$ cat src/rtl/irrigation_pkg.sv
// Shared state encoding and default phase lengths for the irrigation sequencer.
package irrigation_pkg;
   localparam logic [1:0] ST_IDLE     = 2'd0;
   localparam logic [1:0] ST_FILL     = 2'd1;
   localparam logic [1:0] ST_SPRINKLE = 2'd2;
   localparam logic [1:0] ST_DRIP     = 2'd3;

   localparam int DEF_FILL_TICKS     = 8;
   localparam int DEF_SPRINKLE_TICKS = 4;
   localparam int DEF_DRIP_TICKS     = 6;
   localparam int DEF_CNT_W          = 4;
endpackage

$ cat src/rtl/irrigation_sequencer_edge_tick.sv
// Two-flop synchronizer plus rising-edge detector for one slow clock.
module edge_tick (
   input  logic clk_896hz,
   input  logic limpa,
   input  logic in,
   output logic tick
);
   logic sync1_q;
   logic sync2_q;
   logic prev_q;

   always_ff @(posedge clk_896hz or posedge limpa) begin
      if (limpa) begin
         sync1_q <= 1'b0;
         sync2_q <= 1'b0;
         prev_q  <= 1'b0;
      end else begin
         sync1_q <= in;
         sync2_q <= sync1_q;
         prev_q  <= sync2_q;
      end
   end

   assign tick = sync2_q & ~prev_q;
endmodule

$ cat src/rtl/irrigation_sequencer.sv
// Watering-cycle FSM: optional fill, then sprinkler, then drip,
// each phase timed by ticks from its own divided clock.
module irrigation_sequencer
   import irrigation_pkg::*;
#(
   parameter int FILL_TICKS     = DEF_FILL_TICKS,
   parameter int SPRINKLE_TICKS = DEF_SPRINKLE_TICKS,
   parameter int DRIP_TICKS     = DEF_DRIP_TICKS,
   parameter int CNT_W          = DEF_CNT_W
) (
   input  logic             clk_896hz,
   input  logic             limpa,
   input  logic             start,
   input  logic             stop,
   input  logic             tank_low,
   input  logic             fill_clk,
   input  logic             sprinkler_clk,
   input  logic             drip_clk,
   output logic             valve_fill,
   output logic             valve_sprinkler,
   output logic             valve_drip,
   output logic             busy,
   output logic             done,
   output logic [1:0]       state,
   output logic [CNT_W-1:0] remaining
);
   localparam int MAXV = (1 << CNT_W) - 1;

   if (CNT_W < 1 || CNT_W > 30) begin : g_bad_w
      $error("CNT_W out of range");
   end
   if (FILL_TICKS < 1 || FILL_TICKS > MAXV) begin : g_bad_f
      $error("FILL_TICKS out of range");
   end
   if (SPRINKLE_TICKS < 1 || SPRINKLE_TICKS > MAXV) begin : g_bad_s
      $error("SPRINKLE_TICKS out of range");
   end
   if (DRIP_TICKS < 1 || DRIP_TICKS > MAXV) begin : g_bad_d
      $error("DRIP_TICKS out of range");
   end

   localparam logic [CNT_W-1:0] LD_FILL = CNT_W'(FILL_TICKS);
   localparam logic [CNT_W-1:0] LD_SPR  = CNT_W'(SPRINKLE_TICKS);
   localparam logic [CNT_W-1:0] LD_DRIP = CNT_W'(DRIP_TICKS);
   localparam logic [CNT_W-1:0] ONE     = CNT_W'(1);

   logic fill_tick;
   logic spr_tick;
   logic drip_tick;

   edge_tick u_fill (
      .clk_896hz (clk_896hz),
      .limpa     (limpa),
      .in        (fill_clk),
      .tick      (fill_tick)
   );
   edge_tick u_spr (
      .clk_896hz (clk_896hz),
      .limpa     (limpa),
      .in        (sprinkler_clk),
      .tick      (spr_tick)
   );
   edge_tick u_drip (
      .clk_896hz (clk_896hz),
      .limpa     (limpa),
      .in        (drip_clk),
      .tick      (drip_tick)
   );

   logic [1:0]       state_q, state_d;
   logic [CNT_W-1:0] rem_q, rem_d;
   logic             done_q, done_d;

   always_comb begin
      state_d = state_q;
      rem_d   = rem_q;
      done_d  = 1'b0;
      if (state_q == ST_IDLE) begin
         if (start && !stop) begin
            state_d = tank_low ? ST_FILL : ST_SPRINKLE;
            rem_d   = tank_low ? LD_FILL : LD_SPR;
         end
      end else if (stop) begin
         state_d = ST_IDLE;
         rem_d   = '0;
      end else begin
         case (state_q)
            ST_FILL: begin
               // A full tank ends the fill early, even on a tick cycle
               if (!tank_low) begin
                  state_d = ST_SPRINKLE;
                  rem_d   = LD_SPR;
               end else if (fill_tick) begin
                  if (rem_q > ONE) begin
                     rem_d = rem_q - ONE;
                  end else begin
                     state_d = ST_SPRINKLE;
                     rem_d   = LD_SPR;
                  end
               end
            end
            ST_SPRINKLE: begin
               if (spr_tick) begin
                  if (rem_q > ONE) begin
                     rem_d = rem_q - ONE;
                  end else begin
                     state_d = ST_DRIP;
                     rem_d   = LD_DRIP;
                  end
               end
            end
            default: begin
               if (drip_tick) begin
                  if (rem_q > ONE) begin
                     rem_d = rem_q - ONE;
                  end else begin
                     state_d = ST_IDLE;
                     rem_d   = '0;
                     done_d  = 1'b1;
                  end
               end
            end
         endcase
      end
   end

   always_ff @(posedge clk_896hz or posedge limpa) begin
      if (limpa) begin
         state_q <= ST_IDLE;
         rem_q   <= '0;
         done_q  <= 1'b0;
      end else begin
         state_q <= state_d;
         rem_q   <= rem_d;
         done_q  <= done_d;
      end
   end

   assign valve_fill      = (state_q == ST_FILL);
   assign valve_sprinkler = (state_q == ST_SPRINKLE);
   assign valve_drip      = (state_q == ST_DRIP);
   assign busy            = (state_q != ST_IDLE);
   assign done            = done_q;
   assign state           = state_q;
   assign remaining       = rem_q;
endmodule

$ cat config.mk
export PLATFORM = asap7
export DESIGN_NAME = irrigation_sequencer
export DESIGN_NICKNAME = d
export VERILOG_FILES = /design/src/rtl/irrigation_pkg.sv /design/src/rtl/irrigation_sequencer_edge_tick.sv /design/src/rtl/irrigation_sequencer.sv
export SDC_FILE = /design/constraint.sdc
export NUM_CORES = 1
export LEC_CHECK = 0
export BUFFER_PORTS_ARGS = -buffer_cell BUFx2_ASAP7_75t_R
export CAP_MARGIN = 20
export CORE_MARGIN = 0.75
export CORE_UTILIZATION = 59
export CORNER = BC
export CTS_CLUSTER_SIZE = 8
export DETAILED_ROUTE_END_ITERATION = 10
export GPL_ROUTABILITY_DRIVEN = 1
export PLACE_DENSITY = 0.81
export SLEW_MARGIN = 0
export SYNTH_ARGS = -nofsm -noshare
export SYNTH_HDL_FRONTEND = slang
export SYNTH_SLANG_ARGS = --single-unit
$ cat constraint.sdc
# times in ps, capacitances in fF
create_clock -name clk_896hz -period 540 [get_ports clk_896hz]
set_input_delay 0 -clock clk_896hz [delete_from_list [all_inputs] [get_ports clk_896hz]]
set_output_delay 0 -clock clk_896hz [all_outputs]
set_load 10 [all_outputs]
* Word-level counts from Yosys, hierarchy flattened
Index checks and enable logic that the tools add are counted.
** Word-level totals
- Flip-flop bits (word level) :: 16
- Output and inout port bits :: 11
- Word-level logic and storage cells :: 66
** Cells by class
- Equal/unequal tests :: 9
- Reduce and logical (&&, ||, !) cells :: 8
- Add/subtract/negate cells :: 1
- Magnitude comparators :: 1
- Mux-type cells :: 29
- Bitwise logic cells :: 6
** Operator list (number)
- $mux 4 :: 11
- $mux 2 :: 11
- $ne 4x4->1 const B :: 3
- $pmux 4 s2 :: 1
- $reduce_and 7->1 :: 1
- $mux 1 :: 5
- $ne 5x3->1 const B :: 1
- $reduce_bool 5->1 :: 1
- $eq 2x2->1 const B :: 2
- $gt 4x1->1 const B :: 1
- $ne 4x2->1 const B :: 1
- $pmux 2 s2 :: 1
- $reduce_and 4->1 :: 1
- $sub 4x1->4 const B :: 1
- $and 1x1->1 :: 3
- $not 1->1 :: 3
- $eq 2x1->1 const B :: 1
- $logic_not 2->1 :: 1
- $ne 2x1->1 const B :: 1
- $reduce_bool 2->1 :: 1
- $reduce_or 2->1 :: 1
- $logic_and 1x1->1 :: 1
- $logic_not 1->1 :: 1

* Longest topological paths before layout
Gate-level depths: netlist of run 1.
- Depth in word-level cells :: 7
- Mapped depth :: 7
- Gate-level depth less buffers :: 5

* Hierarchy
A second synthesis of run 1 with hierarchy kept.
** Second synthesis, totals
- Cell total of the unflattened synthesis :: 93
- Area total of the unflattened synthesis :: 13.268 µm²
** By module, submodules not included
- irrigation_sequencer :: instances 1, cells each 69, area each 8.763 µm²
- edge_tick :: instances 3, cells each 8, area each 1.502 µm²

* Worst setup path after synthesis of run 1
OpenSTA, ideal clock, no wires.
- Path kind :: register to register
- Start point :: reg state_q[1] (netlist: state[1])
- End point :: reg rem_q[2] (netlist: remaining[2])
- Required time :: 524.8 ps
- Cell stages (with the launch flop) :: 8
- Setup time :: 15.2 ps
- Data arrival time :: 176.6 ps
- Slack :: 348.3 ps
- Buffers on the path :: 2
- Cell sequence :: DFFASRHQNx1 -> BUFx12f -> INVx11 -> OA211x2 -> AO32x1 -> BUFx6f -> OR5x1 -> OAI21x1
** Between the ends
- Word-level cells in the longest chain between the ends :: 4
- Elaborated cells between the ends (all ways) :: 11
- Those cells by class :: eq/ne (5); mux (3); reduce/logical (3)
** Ends and longest elaborated chain
- start: declaration :: RTL line irrigation_sequencer.sv:70 : logic [1:0] state_q, state_d;
- start signal: assignment :: RTL line irrigation_sequencer.sv:133 : state_q <= state_d;
- $eq 2x2->1 or $eq 2x1->1 (tied branches) :: RTL line irrigation_sequencer.sv:87 : case (state_q)
- $pmux 4 s2 :: RTL line irrigation_sequencer.sv:87
- $mux 4 :: RTL line irrigation_sequencer.sv:83 : end else if (stop) begin
- $mux 4 :: RTL line irrigation_sequencer.sv:78 : if (state_q == ST_IDLE) begin
- end signal: assignment :: RTL line irrigation_sequencer.sv:134 : rem_q <= rem_d;
- end: declaration :: RTL line irrigation_sequencer.sv:71 : logic [CNT_W-1:0] rem_q, rem_d;
Parallel ways exist; a longest one is shown, timed or not.
A chain may end at the register's enable or synchronous reset.

* Worst setup path after layout of run 1
Same ends and word-level chain as after synthesis.

==> results of run 1 <==
[flip-flops by register name, summed over array words and instances, names as in the netlist]
| signal | flops |
|---|---|
| u_drip.sync2_q | 1 |
| state | 2 |
| remaining | 4 |
| u_fill.sync2_q | 1 |
| u_spr.sync2_q | 1 |
| u_fill.prev_q | 1 |
| done | 1 |
| u_fill.sync1_q | 1 |
| u_spr.sync1_q | 1 |
| u_spr.prev_q | 1 |
| u_drip.prev_q | 1 |
| u_drip.sync1_q | 1 |
[per-stage QoR]
step | util [%] | hold WS, ps | std cells | cell area [um^2] | power, mW
floorplan | - | -9.97 | 98 | 13.7 | 0.227
global placement | 71.9 | 1.05 | 145 | 15.3 | 0.238
detailed placement | 71.9 | 1.11 | 145 | 15.3 | 0.240
CTS | 78.9 | 2.01 | 164 | 16.8 | 0.271
global route | 78.9 | 2.50 | 164 | 16.8 | 0.280
finish | 78.9 | 2.40 | 164 | 16.8 | 0.271
[critical path, delay by kind of cell (launching register included)]
kind | cells | cell delay [ps]
compound gates | 3 | 75
buf+inv | 1 | 11
flops | 1 | 84
simple gates | 1 | 40
[synth_stat cells, drive strengths merged, types with 2 or more instances]
master      n  area share, %
OA211       3            2.7
OAI21       2            1.8
BUF         5            4.9
AND2        4            2.7
INV        17            7.0
OA21        2            1.6
NAND3       2            2.5
NAND2       4            2.7
OA31        3            5.0
AO21        3            2.0
DFFASRHQN  16             47
NOR2        3            2.5
AND3        6            4.0
AO31        2            3.6
[logic make-up after synthesis]
family          share of synthesized area [%]
simple gates                             17.6
other cells                             0.336
buf+inv                                  11.9
xor+xnor                                 1.23
compound gates                           22.3
flops                                    46.6
[where the power goes]
group	internal (mW)	switching, mW	leakage (nW)
clock	0.0158	0.0138	0.283
sequential	0.0488	0.0199	1.83
combinational	0.0707	0.102	5.34
[area by class of cell]
class / instances / area, um^2 / area share [%]
Inverter: 17 / 0.904 / 5.38
Tap cell: 34 / 0.991 / 5.90
Tie cell: 16 / 0.700 / 4.16
Sequential cell: 16 / 6.07 / 36.1
Multi-Input combinational cell: 44 / 5.35 / 31.8
Timing Repair Buffer: 33 / 2.41 / 14.3
Clock buffer: 4 / 0.394 / 2.34
[routing by layer]
layer  vias to the layer above  global-route usage, %  wire length, um
M7                           -                      0                0
M6                           0                      0                0
M5                           0                   3.19                6
M4                          13                   2.25               27
M3                          80                   18.1              116
M2                         515                   19.0               79
M1                         355                      -                -
[how the worst max path moves through the flow]
| stage | startpoint | to | slack, ps | cells after the start |
|---|---|---|---|---|
| 2_1_floorplan | state[1]$_DFFE_PP0P_ | remaining[2]$_DFFE_PP0P_ | 348 | 7 |
| 3_3_place_gp | state[1]$_DFFE_PP0P_ | remaining[2]$_DFFE_PP0P_ | 323 | 5 |
| 3_5_place_dp | state[1]$_DFFE_PP0P_ | remaining[2]$_DFFE_PP0P_ | 319 | 5 |
| 4_1_cts | state[1]$_DFFE_PP0P_ | remaining[2]$_DFFE_PP0P_ | 315 | 5 |
| 5_1_grt | state[1]$_DFFE_PP0P_ | remaining[2]$_DFFE_PP0P_ | 308 | 5 |
| 6_report | state[1]$_DFFE_PP0P_ | remaining[2]$_DFFE_PP0P_ | 312 | 5 |
[what timing repair did]
| action | CTS | global route |
|---|---|---|
| resized for setup | 0 | 0 |
| endpoints found under the hold margin | 22 | 0 |
| hold buffers | 15 | 0 |
| setup endpoints to repair | 0 | 0 |
==> run summary, run 1 <==
Worst setup SP type = flip-flop
Gate Count Post-Synth = 83
Clk root buf = BUFx2
Slowest-stage cell, CP = DFFASRHQNx1
Peak VDD IR = 5.36 mV
Setup TNS = 0 ps
Beginning of the worst hold path = tank_low
Top-Level Pins = 19
Maxcap violations = 0
Max frequency = 4.40 GHz
Routability Congestion = 0.509
Most common cell after layout, fill and taps aside = BUFx2
Leak Pwr = 7.45 nW
Primary FF master, synth = DFFASRHQNx1
Clk_skew = 2.12 ps
RSZ-0062 raised after global routing = false
Slew headroom = 69.5%
Crit Reg-Reg Startpoint = state[1]$_DFFE_PP0P_
DRC Markers = 0
Nets = 139
Die span in y = 6.19 um
Core area = 21.3 um^2
WL per Instance = 1.40 um
Sink Count = 16
Mapped Avg Cell Area = 0.157 um^2
Most frequent cells in the layout = 36 x BUFx2, 16 x DFFASRHQNx1, 16 x TIEHIx1, 15 x INVx1, 6 x AND3x1
Dpl ws = 319 ps
Die Wd = 6.19 um
Critical Path Fanout Max = 9
Latest clock arrival within the worst-skew pair = 32 ps
Total global routing track utilization = 8.70%
Seq/Total Area, Yosys = 46.6%
Hold EP = remaining[3]$_DFFE_PP0P_
Die Footprint = 38.4 um^2
Synth cell types = 31
Max-slew violations = 0
Status = finished, final reports clean
Remaining Overflow, GRT = 0
Number of synthesis warnings = 1
Pin count of the biggest net entering global routing = 17
Share of cells above drive strength 1 = 43.8%
PwrDens = 16100 nW/um^2
Post-Route WL = 230 um
CP cell instances = INVx11 -> OA211x2 -> AO32x1 -> OR5x1 -> OAI21x1
Ant. Diodes = 0
Final worst setup slack = 312 ps
I/O Buffers = 18
TritonCTS clock tree = built
Worst R2R Setup Slack = 312 ps
First-pass GRT wire length = 403 um
Total CTS buffers = 3
Via density per instance = 5.87
Cell Rows = 17
Post-CTS setup buffer count = 0
CP max stage delay = 84 ps
Final Hold Viols = 0
ANT nets after route = 0
Clock-pin slew on the worst setup and hold paths = 20 ps
Crit share post-route = 42.1%
Data arrival, critical path = 246 ps
Starting Density = 61.0%
DRT Pass-1 Iters = 2
Crit path kind = reg -> reg
Final min period = 228 ps
Asr flop ratio synth = 100%
H-tree levels = 1
Deepest clock path buffer count = 2
Number of synthesized register bits = 16
R2R cell count = 5
Setup violators final = 0
Hold Path Depth = 3
Reg-to-reg endpoint = remaining[2]$_DFFE_PP0P_
Area of the mapped netlist = 13.0 um^2
Vias post-DR = 963
DP HPWL = 164 um
Hold Crit Class = in -> reg
Worst Path Required = 559 ps
CP endpoint kind = flip-flop
Initial DRC count = 18
Worst-Margin Slew = 97.4 ps
Fillers = 112
Synthesis-to-layout area growth = 29.3%
Vias in the first global route = 952
Note: power is estimated with default switching activity, not from simulation.
==> inputs of run 2 (changes only) <==
--- a/config.mk
+++ b/config.mk
@@ -5,15 +5,16 @@
 export SDC_FILE = /design/constraint.sdc
 export NUM_CORES = 1
 export LEC_CHECK = 0
+export ABC_AREA = 1
 export BUFFER_PORTS_ARGS = -buffer_cell BUFx2_ASAP7_75t_R
 export CAP_MARGIN = 20
 export CORE_MARGIN = 0.75
-export CORE_UTILIZATION = 59
+export CORE_UTILIZATION = 51
 export CORNER = BC
 export CTS_CLUSTER_SIZE = 8
 export DETAILED_ROUTE_END_ITERATION = 10
 export GPL_ROUTABILITY_DRIVEN = 1
-export PLACE_DENSITY = 0.81
+export PLACE_DENSITY = 0.73
 export SLEW_MARGIN = 0
 export SYNTH_ARGS = -nofsm -noshare
 export SYNTH_HDL_FRONTEND = slang
==> constraint.sdc (replaced) <==
# times in ps, capacitances in fF
create_clock -name clk_896hz -period 190 [get_ports clk_896hz]
set_input_delay 0 -clock clk_896hz [delete_from_list [all_inputs] [get_ports clk_896hz]]
set_output_delay 0 -clock clk_896hz [all_outputs]
set_load 10 [all_outputs]
==> run summary, run 2 <==
H-tree levels = 1 (unchanged)
Peak VDD IR = 24.4 mV (+360%)
Total CTS buffers = 3 (unchanged)
Post-CTS setup buffer count = 0 (unchanged)
Crit path kind = reg -> reg
Number of synthesized register bits = 16 (unchanged)
PwrDens = 40000 nW/um^2 (+150%)
TritonCTS clock tree = built
Worst Path Required = 212 ps (-346 ps)
Cell area after layout = 19.9 um^2 (+18%)
Setup TNS = 0 ps (unchanged)
CP endpoint kind = flip-flop
Latest clock arrival within the worst-skew pair = 33 ps (about the same)
Maxcap violations = 0 (unchanged)
Vias post-DR = 971 (+0.83%)
Via density per instance = 4.93 (-16%)
Area of the mapped netlist = 15.4 um^2 (+19%)
Most used cell, CP = NAND2x2
Dpl cell area = 18.3 um^2 (+20%)
Synthesis-to-layout area growth = 29.1% (about the same)
Hold Path Depth = 5 (+2)
CP cell instances = BUFx3 -> NAND2x2 -> AND2x4 -> NAND2x2 -> NOR2x2 -> INVx2 -> NAND3x1 -> NAND2x2
Mapped Avg Cell Area = 0.150 um^2 (-4.5%)
Critical Path Fanout Max = 6 (-3)
Worst R2R Setup Slack = 14 ps (-298 ps)
Reg-to-reg endpoint = state[1]$_DFFE_PP0P_
Die Footprint = 49.0 um^2 (+28%)
Deepest clock path buffer count = 2 (unchanged)
Synth cell types = 22 (-29%)
Cell types occupying the most area after synthesis = DFFASRHQNx1 39%, NAND2x2 9.5%, NOR2x2 7.6%
Ant. Diodes = 0 (unchanged)
Critical path's top delay family = simple AND/OR/NAND/NOR gates
Max reg flops = 4 (unchanged)
DRT Pass-1 Iters = 4 (+2)
Synth cell count leaders = 16 x DFFASRHQNx1, 14 x INVx1, 10 x NAND2x1, 10 x NAND2x2
Seq/Total Area, Yosys = 39.4% (-7.3 points)
Buf/Inv on CP = 2 (+1)
Gate Count Post-Synth = 103 (+24%)
First-pass GRT wire length = 413 um (+2.5%)
Top-Level Pins = 19 (unchanged)
Slew headroom = 69.5% (about the same)
Hold Crit Class = in -> reg
Clk root buf = BUFx2
DP HPWL = 189 um (+15%)
I/O Buffers = 18 (unchanged)
Clock-pin slew on the worst setup and hold paths = 22 ps (+2 ps)
Share of cells above drive strength 1 = 45.2% (+1.4 points)
Critical path depth in cells = 8 (+3)
RSZ-0062 raised after global routing = false
Setup violators final = 0 (unchanged)
Clk_skew = 2.87 ps (+0.744 ps)
Crit Reg-Reg Startpoint = state[0]$_DFFE_PP0P_
Data arrival, critical path = 198 ps (-48 ps)
Number of synthesis warnings = 1 (unchanged)
Crit share post-route = 92.5% (+50 points)
Total global routing track utilization = 6.70% (-2.0 points)
Initial DRC count = 30 (+12)
Max frequency = 5.69 GHz (+29%)
Beginning of the worst hold path = tank_low
Die Wd = 7.00 um (+13%)
CP max stage delay = 42 ps (-42 ps)
Worst setup SP type = flip-flop
Sink Count = 16 (unchanged)
Post-synth top area cell = DFFASRHQNx1
Core area = 29.5 um^2 (+38%)
Slowest-stage cell, CP = DFFASRHQNx1
DRC Markers = 0 (unchanged)
Dpl ws = 17.2 ps (-301 ps)
Asr flop ratio synth = 100% (unchanged)
Final Hold Viols = 0 (unchanged)
ANT nets after route = 0 (unchanged)
R2R cell count = 8 (+3)
Die span in y = 7.00 um (+13%)
Final worst setup slack = 14.3 ps (-298 ps)
Starting Density = 52.3% (-8.7 points)
Most frequent cells in the layout = 37 x BUFx2, 16 x DFFASRHQNx1, 16 x TIEHIx1, 14 x INVx1
WL per Instance = 1.22 um (-13%)
Cell Rows = 20 (+3)
Yosys top cell area share = 39.4% (-7.3 points)
Routability Congestion = 0.500 (-1.7%)
Hold EP = remaining[2]$_DFFE_PP0P_
Total power = 0.797 mW (+190%)
Top-count cell post-synth = DFFASRHQNx1
Primary FF master, synth = DFFASRHQNx1
Vias in the first global route = 995 (+4.5%)
Leak Pwr = 10.2 nW (+37%)
Final min period = 176 ps (-51.8 ps)
Max-slew violations = 0 (unchanged)
Pin count of the biggest net entering global routing = 17 (unchanged)
Post-Route WL = 240 um (+4.3%)
Post-CTS Resized = 0 (unchanged)
Remaining Overflow, GRT = 0 (unchanged)
Worst-Margin Slew = 97.6 ps (+0.190 ps)
Most common cell after layout, fill and taps aside = BUFx2
CTS Hold Bufs = 16 (+1)
Status = finished, final reports clean
Nets = 166 (+19%)
run 2: worst max-delay path by stage:
stage | startpoint | to | slack [ps]
after floorplan | state[0]$_DFFE_PP0P_ | state[0]$_DFFE_PP0P_ | 3
after global placement | state[0]$_DFFE_PP0P_ | state[1]$_DFFE_PP0P_ | 20
after detailed placement | state[0]$_DFFE_PP0P_ | state[1]$_DFFE_PP0P_ | 17
after CTS | state[0]$_DFFE_PP0P_ | state[1]$_DFFE_PP0P_ | 16
after global routing | state[0]$_DFFE_PP0P_ | state[1]$_DFFE_PP0P_ | 9
final | state[0]$_DFFE_PP0P_ | state[1]$_DFFE_PP0P_ | 14
run 2: per-layer routing:
layer,up-vias,wire [um],global-route usage [%]
M1,400,-,-
M2,521,84,13.0
M3,37,130,14.9
M4,13,16,2.21
M5,0,9,2.46
M6,0,0,0
M7,-,0,0
run 2: final cells by class:
type                       count  area [um^2]
fill                         149         9.55
multi-input combinational     64         7.61
sequential                    16         6.07
timing repair buffer          37         2.80
inverter                      20         1.17
tap                           40         1.17
tie                           16        0.700
clock buffer                   4        0.394
run 2: cell families (layout without fill, tap and decap cells):
group	Yosys count	after routing	synth area share (%)
simple gates	48	48	36.9
buf+inv	22	61	11.0
compound gates	14	14	10.4
other cells	1	16	0.284
flops	16	16	39.4
xor+xnor	2	2	2.08
run 2: worst reg2reg max path: stages, from the launching register on:
cell and delay [ps]:
DFFASRHQNx1 42, BUFx3 25, NAND2x2 16, AND2x4 22, NAND2x2 12, NOR2x2 15
INVx2 12, NAND3x1 12, NAND2x2 9
run 2: report_power, final:
part | internal, mW | switching, mW | total (mW)
Clock | 0.0450 | 0.0406 | 0.0855
Sequential | 0.132 | 0.0168 | 0.148
Combinational | 0.177 | 0.386 | 0.563
Total | 0.354 | 0.443 | 0.797
run 2: metrics by stage:
stage	cells	hold slack (ps)	utilization, %
2_1_floorplan	118	-9.97	-
3_3_place_gp	177	1.07	62.3
3_5_place_dp	177	1.14	62.3
4_1_cts	197	4.06	67.6
5_1_grt	197	4.26	67.6
6_report	197	4.19	67.6
==> inputs of run 3 (changes only) <==
--- a/config.mk
+++ b/config.mk
@@ -6,7 +6,7 @@
 export NUM_CORES = 1
 export LEC_CHECK = 0
 export ABC_AREA = 1
-export BUFFER_PORTS_ARGS = -buffer_cell BUFx2_ASAP7_75t_R
+export BUFFER_PORTS_ARGS = -buffer_cell BUFx3_ASAP7_75t_R
 export CAP_MARGIN = 20
 export CORE_MARGIN = 0.75
 export CORE_UTILIZATION = 51
==> run summary, run 3 (synthesized netlist as in run 2, its figures left out) <==
TritonCTS clock tree = built
Hold Path Depth = 4 (-1)
M2 Usage GRT = 14.2% (+1.2 points)
WL per Instance = 1.19 um (-2.5%)
Post-Route WL = 234 um (-2.5%)
H-tree levels = 1 (unchanged)
M3 Usage GRT = 14.0% (-0.85 points)
Reg-to-reg endpoint = state[0]$_DFFE_PP0P_
Setup TNS = 0 ps (unchanged)
Leak Pwr = 10.7 nW (+4.2%)
M4 usage = 2.88% (+0.68 points)
Latest clock arrival within the worst-skew pair = 32 ps (about the same)
Clk_skew = 2.17 ps (-0.698 ps)
DRT M2 WL = 88 um (+4.8%)
Vias in the first global route = 1003 (+0.80%)
RSZ-0062 raised after global routing = false
First-pass GRT wire length = 423 um (+2.4%)
Most frequent cells in the layout = 20 x BUFx3, 19 x BUFx2, 16 x DFFASRHQNx1, 16 x TIEHIx1, 14 x INVx1
Routed wl M3 = 122 um (-6.2%)
M4 wire len = 16 um (unchanged)
Crit Reg-Reg Startpoint = state[0]$_DFFE_PP0P_
Most common cell after layout, fill and taps aside = BUFx3
Ant. Diodes = 0 (unchanged)
Die span in y = 7.00 um (unchanged)
Finished Layout Cells = 197 (unchanged)
Hold Crit Class = in -> reg
CP max stage delay = 41 ps (about the same)
Cells after DPL = 177 (unchanged)
Crit share post-route = 92.2% (-0.33 points)
Setup violators final = 0 (unchanged)
I/O Buffers = 18 (unchanged)
Beginning of the worst hold path = stop
DP HPWL = 183 um (-3.2%)
Total CTS buffers = 3 (unchanged)
Total global routing track utilization = 6.75% (+0.052 points)
Critical path depth in cells = 9 (+1)
R2R cell count = 9 (+1)
Dpl ws = 17.6 ps (+0.349 ps)
Status = finished, final reports clean
Max reg flops = 4 (unchanged)
ANT nets after route = 0 (unchanged)
Die Footprint = 49.0 um^2 (unchanged)
Starting Density = 52.3% (unchanged)
Vias post-DR = 992 (+2.2%)
Peak VDD IR = 18.8 mV (-23%)
Post-CTS setup buffer count = 0 (unchanged)
Smallest hold slack = 1.20 ps (-3.00 ps)
DRT Pass-1 Iters = 2 (-2)
Clk root buf = BUFx2
Worst-Margin Slew = 95.8 ps (-1.81 ps)
Hold EP = done$_DFF_PP0_
Worst setup SP type = flip-flop
Remaining Overflow, GRT = 0 (unchanged)
CP cell instances = BUFx3 -> INVx8 -> NOR2x2 -> NAND2x2 -> NOR2x2 -> NOR2x2 -> NAND2x2 -> OAI21x1 -> NAND2x2
Nets = 166 (unchanged)
Slew headroom = 70.1% (+0.57 points)
Clock-pin slew on the worst setup and hold paths = 21 ps (about the same)
Crit path kind = reg -> reg
Worst R2R Setup Slack = 15 ps (about the same)
DRC Markers = 0 (unchanged)
Routability Congestion = 0.489 (-2.3%)
Post-CTS Resized = 0 (unchanged)
Deepest clock path buffer count = 2 (unchanged)
Critical path's top delay family = simple AND/OR/NAND/NOR gates
Critical Path Fanout Max = 9 (+3)
Final Hold Viols = 0 (unchanged)
Fillers = 160 (+7.4%)
Max frequency = 5.71 GHz (+0.36%)
CP endpoint kind = flip-flop
Top-Level Pins = 19 (unchanged)
Cell Rows = 20 (unchanged)
Initial DRC count = 10 (-67%)
PwrDens = 40300 nW/um^2 (+0.54%)
Die Wd = 7.00 um (unchanged)
Max-slew violations = 0 (unchanged)
Core area = 29.5 um^2 (unchanged)
Buf/Inv on CP = 2 (unchanged)
Sink Count = 16 (unchanged)
Data arrival, critical path = 196 ps (about the same)
Synthesis-to-layout area growth = 30.8%
Total power = 0.812 mW (+1.9%)
Share of cells above drive strength 1 = 45.2% (unchanged)
Final min period = 175 ps (-0.632 ps)
Pin count of the biggest net entering global routing = 17 (unchanged)
Final worst setup slack = 14.9 ps (+0.632 ps)
Via density per instance = 5.04 (+2.2%)
Worst Path Required = 211 ps (about the same)
Maxcap violations = 0 (unchanged)
Gr busiest metal = M2
Slowest-stage cell, CP = DFFASRHQNx1
-- run 3: area by class of cell --
type / instances / area, um^2 / area share (%)
Timing Repair Buffer: 37 / 3.06 / 15.2
Inverter: 20 / 1.17 / 5.78
Multi-Input combinational cell: 64 / 7.61 / 37.7
Sequential cell: 16 / 6.07 / 30.1
Clock buffer: 4 / 0.394 / 1.95
Tie cell: 16 / 0.700 / 3.47
Tap cell: 40 / 1.17 / 5.78
-- run 3: how the worst max path moves through the flow --
stage | start | end | slack, ps
CTS | state[0]$_DFFE_PP0P_ | state[1]$_DFFE_PP0P_ | 16
floorplan | state[0]$_DFFE_PP0P_ | state[0]$_DFFE_PP0P_ | 3
finish | state[0]$_DFFE_PP0P_ | state[0]$_DFFE_PP0P_ | 15
global placement | state[0]$_DFFE_PP0P_ | state[1]$_DFFE_PP0P_ | 19
global route | state[0]$_DFFE_PP0P_ | state[1]$_DFFE_PP0P_ | 8
detailed placement | state[0]$_DFFE_PP0P_ | state[1]$_DFFE_PP0P_ | 18
-- run 3: what timing repair did --
item | CTS | global route
endpoints found under the setup margin | 0 | 0
hold buffers | 16 | 0
endpoints found under the hold margin | 21 | 0
-- run 3: stage by stage --
stage	util [%]	area, um^2
3_3_place_gp	63.2	18.6
3_5_place_dp	63.2	18.6
2_1_floorplan	-	16.1
4_1_cts	68.5	20.2
6_report	68.5	20.2
5_1_grt	68.5	20.2
-- run 3: routing by layer --
metal,share of wire [%],vias to the layer above
M2,38,544
M3,52,34
M1,-,400
M6,0,0
M7,0,-
M5,2.6,0
M4,6.8,14
-- run 3: worst register-to-register path, stage by stage (launching register included) --
cell and delay (ps):
DFFASRHQNx1 41, BUFx3 24, INVx8 9, NOR2x2 13, NAND2x2 10, NOR2x2 9, NOR2x2 10, NAND2x2 21
OAI21x1 16, NAND2x2 11
-- run 3: report_power, final --
part	leakage, nW	switching [mW]	internal, mW
clock network	0.283	0.0406	0.0450
registers	1.83	0.0166	0.132
logic	8.54	0.387	0.191
total	10.7	0.445	0.367
